`src/rtl/synth_pkg.sv`:
```
// Shared synth constants and helpers for the oscillator/amp path and the I2S transmitter.
// Frame layout: 32 BCLKs per frame, mono sample duplicated into left and right slots.
package synth_pkg;

  localparam int SAMPLE_W   = 16;
  localparam int FRAME_BITS = 32;
  localparam int BIT_CNT_W  = $clog2(FRAME_BITS);

  typedef logic [BIT_CNT_W-1:0] bit_cnt_t;

  localparam bit_cnt_t LAST_BIT = BIT_CNT_W'(FRAME_BITS - 1);

  // Word select leads the slot's MSB by one BCLK.
  function automatic logic lrclk_for(input bit_cnt_t cnt);
    bit_cnt_t ahead;
    ahead = cnt + 1'b1;
    return ahead[BIT_CNT_W-1];
  endfunction

  function automatic logic [3:0] slot_bit(input bit_cnt_t cnt);
    return 4'd15 - cnt[3:0];
  endfunction

endpackage

```
`src/rtl/bclk_gen.sv`:
```
// Bit-clock divider: toggles bclk every BCLK_DIV clocks and flags the toggle cycle.
// fall_stb/rise_stb are high in the cycle whose clock edge takes bclk 1->0 / 0->1.
module bclk_gen #(
  parameter int BCLK_DIV = 16
) (
  input  logic clk,
  input  logic rst_n,
  output logic bclk,
  output logic fall_stb,
  output logic rise_stb
);

  localparam int CNT_W = $clog2(BCLK_DIV);
  localparam logic [CNT_W-1:0] TERM = CNT_W'(BCLK_DIV - 1);

  logic [CNT_W-1:0] div_cnt;
  logic             term;

  assign term     = (div_cnt == TERM);
  assign fall_stb = term & bclk;
  assign rise_stb = term & ~bclk;

  always_ff @(posedge clk) begin
    if (!rst_n) begin
      div_cnt <= '0;
      bclk    <= 1'b0;
    end else if (term) begin
      div_cnt <= '0;
      bclk    <= ~bclk;
    end else begin
      div_cnt <= div_cnt + 1'b1;
    end
  end

endmodule

```
`src/rtl/i2s_tx.sv`:
```
// Mono I2S transmitter: one-entry holding register feeding a frame buffer, shifted MSB first.
// A sample is taken at each frame wrap; an empty holding register repeats the last sample.
module i2s_tx
  import synth_pkg::*;
#(
  parameter int BCLK_DIV = 16,
  parameter int SAMPLE_W = synth_pkg::SAMPLE_W
) (
  input  logic                       i_clk50mhz,
  input  logic                       i_rst_n,
  input  logic signed [SAMPLE_W-1:0] i_data,
  input  logic                       i_valid,
  output logic                       o_ready,
  output logic                       o_bclk,
  output logic                       o_lrclk,
  output logic                       o_sdata,
  output logic                       o_underrun
);

  logic                fall_stb;
  logic                bclk_rise_unused;
  logic [SAMPLE_W-1:0] hold_dat;
  logic [SAMPLE_W-1:0] frame_dat;
  logic                hold_full;
  bit_cnt_t            bit_cnt;
  bit_cnt_t            next_cnt;
  logic                accept;

  bclk_gen #(
    .BCLK_DIV (BCLK_DIV)
  ) u_bclk_gen (
    .clk      (i_clk50mhz),
    .rst_n    (i_rst_n),
    .bclk     (o_bclk),
    .fall_stb (fall_stb),
    .rise_stb (bclk_rise_unused)
  );

  assign o_ready  = ~hold_full;
  assign accept   = i_valid & ~hold_full;
  assign next_cnt = bit_cnt + 1'b1;

  always_ff @(posedge i_clk50mhz) begin
    if (!i_rst_n) begin
      hold_dat   <= '0;
      frame_dat  <= '0;
      hold_full  <= 1'b0;
      bit_cnt    <= LAST_BIT;
      o_lrclk    <= 1'b0;
      o_sdata    <= 1'b0;
      o_underrun <= 1'b0;
    end else begin
      o_underrun <= 1'b0;

      // Accept and frame transfer are exclusive: accept needs an empty register.
      if (accept) begin
        hold_dat  <= i_data;
        hold_full <= 1'b1;
      end

      if (fall_stb) begin
        bit_cnt <= next_cnt;
        o_lrclk <= lrclk_for(next_cnt);
        if (bit_cnt == LAST_BIT) begin
          if (hold_full) begin
            frame_dat <= hold_dat;
            hold_full <= 1'b0;
            o_sdata   <= hold_dat[SAMPLE_W-1];
          end else begin
            o_underrun <= 1'b1;
            o_sdata    <= frame_dat[SAMPLE_W-1];
          end
        end else begin
          o_sdata <= frame_dat[slot_bit(next_cnt)];
        end
      end
    end
  end

endmodule

```
`config.mk`:
```
export PLATFORM = ihp-sg13g2
export DESIGN_NAME = i2s_tx
export DESIGN_NICKNAME = d
export VERILOG_FILES = /design/src/rtl/synth_pkg.sv /design/src/rtl/bclk_gen.sv /design/src/rtl/i2s_tx.sv
export SDC_FILE = /design/constraint.sdc
export NUM_CORES = 1
export LEC_CHECK = 0
export BUFFER_PORTS_ARGS = -buffer_cell sg13g2_buf_2
export CORE_ASPECT_RATIO = 0.9
export CORE_UTILIZATION = 58
export CTS_CLUSTER_SIZE = 8
export DETAILED_ROUTE_END_ITERATION = 16
export PLACE_DENSITY = 0.8
export SLEW_MARGIN = 20
export SYNTH_ARGS = -nofsm -noshare
export SYNTH_HDL_FRONTEND = slang
export SYNTH_HIERARCHICAL = 1
export SYNTH_SLANG_ARGS = --single-unit
```
`constraint.sdc`:
```
create_clock -name i_clk50mhz -period 2.15 [get_ports i_clk50mhz]
set_clock_uncertainty 0.2 [all_clocks]
set_input_delay 0.215 -clock i_clk50mhz [delete_from_list [all_inputs] [get_ports i_clk50mhz]]
set_output_delay 0.215 -clock i_clk50mhz [all_outputs]
set_load 0.02 [all_outputs]
```
# After elaboration in Yosys (flattened, before gate mapping)
# Index checks and enable logic that the tools add are counted.
[classes]
n_mul = 0
magnitude_cmp = 1
shift = 0
bitwise_logic = 5
mux = 9
n_div = 0
n_addsub = 4
eq_ne = 2
reduce_logical = 3
[op_table]
columns = ["cell", "n"]
rows = [
  ["adder 5 x 1 -> 5 bit, second input constant", 2],
  ["2-to-1 mux 1 bit", 8],
  ["AND reduction 3 bit", 2],
  ["equality test 5 bit, second input constant", 1],
  ["< comparator 4 x 5 -> 1 bit, second input constant", 1],
  ["adder 4 x 1 -> 4 bit, second input constant", 1],
  ["binary-select mux 1 bit (select 4 bit)", 1],
  ["equality test 4 bit, second input constant", 1],
  ["subtractor 4 bit, first input constant", 1],
  ["NOT 1 bit", 3],
  ["AND 1 bit", 2],
  ["OR reduction 2 bit", 1],
]
[word_totals]
ramBits = 0
out_inout_bits = 5
ff_bits = 46
rom_bits = 0
wordCells = 33
inputBits = 19
latch_bits = 0
n_memories = 0

# Longest topological paths before layout
# Gate-level depths: netlist of the first run.
[logic_depth]
depth_word = 6
mapped_depth = 8
ltp_nobuf = 7

# Modules after synthesis
# Netlist of the first run, hierarchy kept.
[by_module_without_submodules]
columns = ["module", "cells_each", "instances", "area_each_um2", "seq_area_each_um2"]
rows = [
  ["i2s_tx", 176, 1, 3659.6, 2008.5],
  ["bclk_gen", 21, 1, 402.8, 244.9],
]

# Worst setup path before layout of the first run
# Ideal clock, no wire load.
[synth_path]
kind = "reg2reg"
from = "reg u_bclk_gen.div_cnt[1]"
to = "reg frame_dat[15]"
synth_period_minus_slack_ns = 1.784
arrival_ns = 1.468
setup_slack_ns = 0.366
setup_time_ns = 0.117
path_stages_with_launch = 9
path_cell_list = "dfrbpq_1 -> nand4_1 -> nor2_1 -> and4_2 -> and3_2 -> nand2_2 -> buf_8 -> mux2_1 -> and2_1"
[synth_between]
elab_chain_cells = 3
[synth_lines]
columns = ["element", "line", "text"]
rows = [
  ["from (decl)", "bclk_gen.sv:16", "logic [CNT_W-1:0] div_cnt;"],
  ["from (signal assigned)", "bclk_gen.sv:31", "div_cnt <= div_cnt + 1'b1;"],
  ["equality test 4 bit", "bclk_gen.sv:19", "assign term = (div_cnt == TERM);"],
  ["AND 1 bit", "bclk_gen.sv:20", "assign fall_stb = term & bclk;"],
  ["named net fall_stb", "i2s_tx.sv:20", "logic fall_stb;"],
  ["AND reduction 3 bit (no line)", "n/a", ""],
  ["to (signal assigned)", "i2s_tx.sv:66", "frame_dat <= hold_dat;"],
  ["to (decl)", "i2s_tx.sv:23", "logic [SAMPLE_W-1:0] frame_dat;"],
]
# The timed path passes the listed nets, and every way through them passes these cells.
# A chain may end at the register's enable or synchronous reset.

# Final worst setup path of the first run
[layout_path]
from = "reg u_bclk_gen.div_cnt[0]"
to = "reg frame_dat[13]"
# The elaborated chain is that of the path after synthesis.

==> results of run 1 <==
final timing paths:
path                    startpoint                     to  slack [ns]
min                      i_data[5]            hold_dat[5]        0.05
max reg2reg  u_bclk_gen/div_cnt[0]          frame_dat[13]        0.35
max          u_bclk_gen/div_cnt[0]          frame_dat[13]        0.35
min reg2reg  u_bclk_gen/div_cnt[0]  u_bclk_gen/div_cnt[0]        0.11
state kept, by name, summed over array words and instances, names as in the netlist:
signal	cells
hold_full	1
o_underrun	1
u_bclk_gen/bclk	1
u_bclk_gen/div_cnt	4
o_sdata	1
frame_dat	16
bit_cnt	5
o_lrclk	1
hold_dat	16
layer usage:
layer   track usage (%)  part of all wire [%]  up-vias
Metal1                -                     -      828
Metal2             17.1                    55      635
Metal3             9.04                    42       31
Metal4                0                   3.0        0
Metal5                0                     0        -
repair_timing:
item,in CTS,in global routing
hold buffers,2,0
setup buffers,0,0
hold endpoints to repair,5,0
through the flow:
step                      instance area [µm²]  std cells  setup slack, ns
after global routing                     4740        281            0.183
after detailed placement                 4560        268            0.363
after global placement                   4560        268            0.409
after floorplan                          4370        240            0.402
after CTS                                4740        281            0.340
final                                    4740        281            0.349
power groups by stage:
stage                     Combinational (mW)  Clock [mW]  Sequential [mW]
final                                 0.0750       0.331             1.18
after global routing                  0.0836       0.370             1.18
after CTS                             0.0744       0.342             1.18
after detailed placement              0.0717           0             1.19
after global placement                0.0697           0             1.19
after floorplan                       0.0513           0             1.19
worst max-delay path, stage by stage (launching register included):
cell and delay (ns):
dfrbpq_1 0.23, nand4_1 0.17, nor2_1 0.11, and4_2 0.21, and3_2 0.19, nand2_2 0.13
buf_1 0.19, mux2_1 0.17, and2_1 0.08
layout make-up:
type	instances	area, µm²
multi-input cells	131	1620
clock inverters	2	10.9
repair buffers	41	357
tie cells	46	334
clock buffers	9	131
flip-flops and latches	46	2250
fillers	296	1900
inverters	6	32.7
==> run_results.csv, run 1 <==
group,metric,value,unit
floorplanning,initial_core_util,61.1,%
finish,diodes,0,
detailed_routing,wire_per_inst,20.7,µm
detailed_routing,wl,5830,µm
cts,cts_sinks,46,
sta,finalMaxSlewViolations,0,
sta,fin_crit_sh,83.8,%
power,design_power_total,1.58,mW
cts,clockBufferDepth,2,
sta,max_freq,0.555,GHz
power,irDropWorstVdd,2.61,mV
detailed_routing,drt-pass1-iter-count,4,
floorplanning,taps,0,
setup_path,path_max_fanout,6,
sta,drv_fanout,0,
detailed_routing,drt_iter0_markers,105,
cts,cts-root-buf,"buf_4",
sta,hold_viol,0,
cts,cts_tree,"done",
synth,yosys_warnings,4,
finish,drive_gt1_share,14.6,%
sta,finalCriticalPeriod,1.80,ns
power,power.switching,220,µW
power,seq_power_share,74.4,%
finish,final_core_util,71.3,%
placement,gp_congestion,0.474,
power,clock_power_share,20.9,%
placement,io_buffers,23,
detailed_routing,antenna_left,0,
sta,relSlewSlack,84.0,%
detailed_routing,wirelength_metal2,3210,µm
global_routing,antenna_found_initial,0,
sta,setup_tns,0,ns
run,maxCapViolCount,0,
synth,syn_inst,196,
status,status,"finished clean",
setup_path,reg2regPathDepth,8,
power,p_comb_share,4.7,%
finish,area_growth,16.8,%
floorplanning,die_h,114,µm
min_path,hold_class,"in -> reg",
sta,rsz0062_at_grt,"no",
setup_path,end_kind,"flop",
cts,clk_latency,0.23,ns
global_routing,track_usage,6.22,%
cts,cts-buffers-inserted,9,
synth,netlist_area,0.00406,mm²
cts,htree_num_levels,3,
detailed_routing,routed_via_density,5.32,
synth,syn_area_per_cell,20.7,µm²
floorplanning,fp.dieW,123,µm
global_routing,grt_pass1_vias,1556,
min_path,holdPathStages,3,
setup_path,required,2.06,ns
floorplanning,coreArea,0.00664,mm²
finish,nets,300,
global_routing,grt_pass1_wl,9620,µm
floorplanning,ioPinCount,24,
floorplanning,fp-row-count,20,
sta,worstMarginPinSlew,0.401,ns
cts,cts_resized,0,
detailed_routing,metal4_length,174,µm
floorplanning,die_area,0.0141,mm²
global_routing,grt_max_degree,9,
setup_path,crit_path_start_kind,"flop",
power,internal_power,1.37,mW
detailed_routing,dr_wl_metal3,2440,µm
power,swShare,13.9,%
sta,hold_slack,0.0474,ns
detailed_routing,vias,1494,
finish,final_cell_mix,"dfrbpq_1, tiehi, and2_1, mux2_1, buf_2",
power,powerDensity,335,mW/mm²
global_routing,grt-ovfl-total,0,
power,leakage,146,nW
setup_path,cp_data_arrival_time,1.71,ns
sta,setup_viol,0,
cts,clkSlewWorstSetupHoldPaths,0.04,ns
setup_path,critPathKind,"reg -> reg",
placement,post-dp-hpwl,4560,µm
detailed_routing,drc,0,
(Power assumes the default switching activity.)
==> run 2, diff against run 1 <==
- clock period: 2.15 -> 1.71 ns (I/O delays scaled with it)
==> run_results.csv, run 2 (synthesized netlist as in run 1, its figures left out) <==
group,metric,value,unit
global_routing,antenna_found_initial,0,
cts,cts-buffers-inserted,9,
finish,drive_gt1_share,16.3,%
finish,area_growth,22.3,%
sta,hold_slack,0.0124,ns
finish,multi_input_area,0.00162,mm²
cts,cts-root-buf,"buf_4",
sta,worst_slack,0.0951,ns
finish,diodes,0,
cts,htree_num_levels,3,
floorplanning,die_area,0.0141,mm²
cts,clockBufferDepth,2,
detailed_routing,wire_per_inst,20.4,µm
min_path,hold_class,"in -> reg",
floorplanning,fp.dieW,123,µm
power,irDropWorstVdd,3.06,mV
global_routing,grt_pass1_wl,9710,µm
sta,worstMarginPinSlew,0.199,ns
sta,fin_crit_sh,94.4,%
sta,max_freq,0.619,GHz
placement,dp_cells,270,
run,maxCapViolCount,0,
detailed_routing,vias,1496,
floorplanning,die_h,114,µm
sta,relSlewSlack,92.1,%
placement,io_buffers,23,
finish,nets,314,
floorplanning,coreArea,0.00664,mm²
detailed_routing,routed_via_density,5.07,
cts,cts_sinks,46,
setup_path,end_kind,"flop",
floorplanning,fp-row-count,20,
global_routing,grt-ovfl-total,0,
setup_path,critPathKind,"reg -> reg",
placement,gp_congestion,0.465,
status,status,"finished clean",
setup_path,path_max_fanout,5,
detailed_routing,drt_iter0_markers,101,
detailed_routing,drt-pass1-iter-count,4,
sta,setup_viol,0,
sta,setup_tns,0,ns
power,powerDensity,405,mW/mm²
global_routing,track_usage,6.42,%
sta,finalMaxSlewViolations,0,
detailed_routing,antenna_left,0,
setup_path,required,1.62,ns
cts,clk_latency,0.23,ns
finish,final_cell_mix,"dfrbpq_1, tiehi, and2_1, mux2_1, buf_2",
cts,cts_tree,"done",
power,design_power_total,2.01,mW
detailed_routing,wl,6020,µm
global_routing,grt_pass1_vias,1550,
finish,instances_no_fill,295,
floorplanning,ioPinCount,24,
cts,clkSlewWorstSetupHoldPaths,0.04,ns
sta,drv_fanout,0,
floorplanning,taps,0,
finish,seqCellArea,0.00225,mm²
sta,hold_viol,0,
global_routing,grt_max_degree,9,
finish,fillers,284,
detailed_routing,wirelength_metal2,3530,µm
sta,rsz0062_at_grt,"no",
detailed_routing,drc,0,
setup_path,crit_path_start_kind,"flop",
finish,reg_top3,"frame_dat (16), hold_dat (16), bit_cnt (5)",
sta,finalCriticalPeriod,1.61,ns
placement,dp_slack,0.0372,ns
floorplanning,initial_core_util,61.1,%
detailed_routing,metal4_length,97,µm
power,leakage,136,nW
detailed_routing,dr_wl_metal3,2400,µm
setup_path,cp_data_arrival_time,1.53,ns
placement,post-dp-hpwl,4540,µm
run 2: cell count changes in the layout (fill, tap and decap cells not counted):
cell,previous run,this run
buf_1,16,13
buf_2,23,28
buf_4,9,10
dlygate4sd3_1,2,13
nor2_1,10,9
nor2_2,0,1
run 2: metrics by stage:
stage          instance area, µm²  utilization [%]
6_report                     4960             74.7
5_1_grt                      4960             74.7
4_1_cts                      4880             73.5
3_5_place_dp                 4590             69.2
3_3_place_gp                 4590             69.2
2_1_floorplan                4380                -
run 2: final timing paths:
check,start,to,slack [ns],depth (start not counted)
setup reg to reg,u_bclk_gen/div_cnt[0],frame_dat[8],0.1,8
hold / removal,i_data[11],hold_dat[11],0.01,3
hold reg to reg,u_bclk_gen/div_cnt[0],u_bclk_gen/div_cnt[0],0.12,1
setup / recovery,u_bclk_gen/div_cnt[0],frame_dat[8],0.1,8
run 2: layout make-up:
type                            instances  area share [%]
Inverter                                6           0.659
Tie cell                               46            6.73
Sequential cell                        46            45.4
Timing Repair Buffer                   55            11.6
Clock buffer                            9            2.63
Clock inverter                          2           0.220
Multi-Input combinational cell        131            32.7
run 2: power by group:
group          internal [mW]  switching [mW]  total [mW]
clock                  0.197           0.219       0.416
combinational         0.0662          0.0456       0.112
sequential              1.47          0.0129        1.48
run 2: timing repair:
item	CTS	global route
hold endpoints to repair	14	4
setup endpoints to repair	0	16
gates resized for setup	0	3
hold buffers	9	4
setup buffers	0	1
run 2: layer usage:
layer | GRT usage [%] | vias up | share of wire (%)
Metal1 | - | 856 | -
Metal5 | 0 | - | 0
Metal4 | 0.211 | 0 | 1.6
Metal2 | 18.2 | 612 | 59
Metal3 | 8.79 | 28 | 40
run 2: worst max-delay path, cell delays in order (launching register included):
cell and delay (ns):
dfrbpq_1 0.23, nand4_1 0.16, nor2_2 0.08, and4_2 0.19, and3_2 0.18, nand2_2 0.08, buf_2 0.14, mux2_1 0.16
and2_1 0.09
==> run 3, diff against run 2 <==
- CELL_PAD_IN_SITES_DETAIL_PLACEMENT: default -> 0
- CELL_PAD_IN_SITES_GLOBAL_PLACEMENT: default -> 2
- CORE_MARGIN: default -> 20
- CORE_UTILIZATION: 58 -> 41
- PLACE_DENSITY: 0.8 -> 0.79
==> run_results.csv, run 3 (synthesized netlist as in run 1, its figures left out) <==
group,metric,value,unit
setup_path,r2r_end,"frame_dat[5]",
setup_path,crit_cells,8,
detailed_routing,wire_per_inst,19.1,µm
finish,final_core_util,53.6,%
sta,rsz0062_at_grt,"no",
floorplanning,fp-row-count,24,
status,status,"finished clean",
setup_path,reg2regPathDepth,8,
sta,finalCriticalPeriod,1.60,ns
placement,gp_congestion,0.490,
cts,cts-buffers-inserted,9,
floorplanning,die_area,0.0195,mm²
finish,area_growth,25.4,%
floorplanning,taps,0,
finish,nets,323,
power,internal_power,1.74,mW
sta,setup_tns,0,ns
finish,final_cell_mix,"tiehi, dfrbpq_1, and2_1, mux2_1, buf_2",
detailed_routing,antenna_left,0,
floorplanning,die_h,134,µm
power,seq_power_share,73.4,%
sta,drv_fanout,0,
global_routing,grt_pass1_vias,1638,
power,clock_power_share,20.8,%
detailed_routing,highest_layer,"Metal4",
detailed_routing,wl,5800,µm
cts,cts_tree,"done",
setup_path,crit_buf_inv,1,
sta,hold_viol,0,
sta,max_freq,0.626,GHz
setup_path,slowest_stage,"dfrbpq_1",
sta,worstMarginPinSlew,0.227,ns
global_routing,antenna_found_initial,0,
finish,fillers,529,
finish,layout_commonest_cell,"tiehi",
sta,fin_crit_sh,93.4,%
setup_path,cp_data_arrival_time,1.51,ns
cts,cts_sinks,46,
global_routing,grt-ovfl-total,0,
global_routing,grt_max_degree,9,
finish,multi_input_area,0.00162,mm²
run,maxCapViolCount,0,
floorplanning,fp.dieW,145,µm
setup_path,end_kind,"flop",
sta,setup_viol,0,
setup_path,r2r-start,"u_bclk_gen/div_cnt[3]",
floorplanning,ioPinCount,24,
power,swShare,13.9,%
detailed_routing,routed_via_density,4.73,
finish,reg_top3,"frame_dat (16), hold_dat (16), bit_cnt (5)",
floorplanning,initial_core_util,42.7,%
min_path,worstHoldStart,"i_data[12]",
cts,clockBufferDepth,2,
detailed_routing,wirelength_metal2,3100,µm
setup_path,critPathMaxStageDelay,0.20,ns
detailed_routing,drc,0,
finish,instances_no_fill,304,
setup_path,crit_path_start_kind,"flop",
floorplanning,coreArea,0.00949,mm²
placement,dp_cells,273,
detailed_routing,drt-pass1-iter-count,4,
detailed_routing,dr_wl_metal3,2650,µm
placement,io_buffers,23,
finish,seqCellArea,0.00226,mm²
setup_path,critPathTopFamily,"simple AND/OR/NAND/NOR gates",
cts,clkSlewWorstSetupHoldPaths,0.04,ns
placement,post-dp-hpwl,4510,µm
setup_path,r2r_slack,0.11,ns
setup_path,critPathKind,"reg -> reg",
detailed_routing,vias,1438,
setup_path,required,1.62,ns
power,leakage,304,nW
detailed_routing,drt_iter0_markers,41,
sta,finalMaxSlewViolations,0,
cts,htree_num_levels,3,
finish,diodes,0,
setup_path,endpoint,"frame_dat[5]",
detailed_routing,metal4_length,52,µm
power,powerDensity,397,mW/mm²
min_path,hold_class,"in -> reg",
setup_path,worstPathCellList,"nand4_1 -> nor2_2 -> and4_2 -> and3_2 -> nand2_2 -> buf_8 -> mux2_2 -> and2_1",
global_routing,track_usage,4.52,%
global_routing,grt_pass1_wl,9660,µm
setup_path,startpoint,"u_bclk_gen/div_cnt[3]",
finish,drive_gt1_share,15.8,%
power,p_comb_share,5.8,%
cts,clk_latency,0.23,ns
cts,cts-root-buf,"buf_4",
power,irDropWorstVdd,3.71,mV
setup_path,path_max_fanout,8,
sta,relSlewSlack,91.0,%
power,power.switching,280,µW
[run 3: per-stage QoR]
stage / cell area (µm²) / hold WS, ns / total power, mW / setup WS, ns
after detailed placement: 4610 / 0.145 / 1.59 / 0.0480
after global placement: 4610 / 0.150 / 1.59 / 0.0744
after floorplan: 4380 / 0.0575 / 1.56 / 0.0314
final: 5080 / 0.0169 / 2.02 / 0.114
after global routing: 5080 / 0.00197 / 2.09 / 0.00925
after CTS: 5030 / 0.0110 / 2.04 / 0.0321
[run 3: power by group through the flow]
| stage | sequential [mW] | clock (mW) | combinational (mW) |
|---|---|---|---|
| 2_1_floorplan | 1.49 | 0 | 0.0645 |
| 3_3_place_gp | 1.50 | 0 | 0.0919 |
| 3_5_place_dp | 1.50 | 0 | 0.0933 |
| 4_1_cts | 1.48 | 0.443 | 0.117 |
| 5_1_grt | 1.48 | 0.483 | 0.130 |
| 6_report | 1.48 | 0.421 | 0.117 |
[run 3: worst min path at each step]
stage / to / depth (start not counted)
2_1_floorplan: u_bclk_gen/bclk / 1
3_3_place_gp: u_bclk_gen/div_cnt[3] / 2
3_5_place_dp: u_bclk_gen/div_cnt[3] / 2
4_1_cts: hold_dat[12] / 3
5_1_grt: hold_dat[12] / 3
6_report: hold_dat[12] / 3
[run 3: final cells by class]
cell class,count,area share [%]
flip-flops and latches,46,44.4
tie cells,46,6.57
clock buffers,9,2.57
multi-input cells,131,31.9
repair buffers,64,13.7
inverters,6,0.642
clock inverters,2,0.214
[run 3: layer usage]
metal	GRT usage [%]	vias up
Metal4	0	0
Metal5	0	-
Metal1	-	873
Metal2	11.4	561
Metal3	7.25	4
[run 3: timing repair]
action / in CTS / in global routing
endpoints found under the setup margin: 0 / 15
gates resized for setup: 0 / 6
endpoints found under the hold margin: 20 / 0
setup buffers: 0 / 3
hold buffers: 17 / 0
[run 3: worst reg2reg max path: stages, from the launching register on]
cell and delay (ns):
dfrbpq_1 0.20, nand4_1 0.19, nor2_2 0.09, and4_2 0.19, and3_2 0.18, nand2_2 0.10
buf_8 0.12, mux2_2 0.14, and2_1 0.08
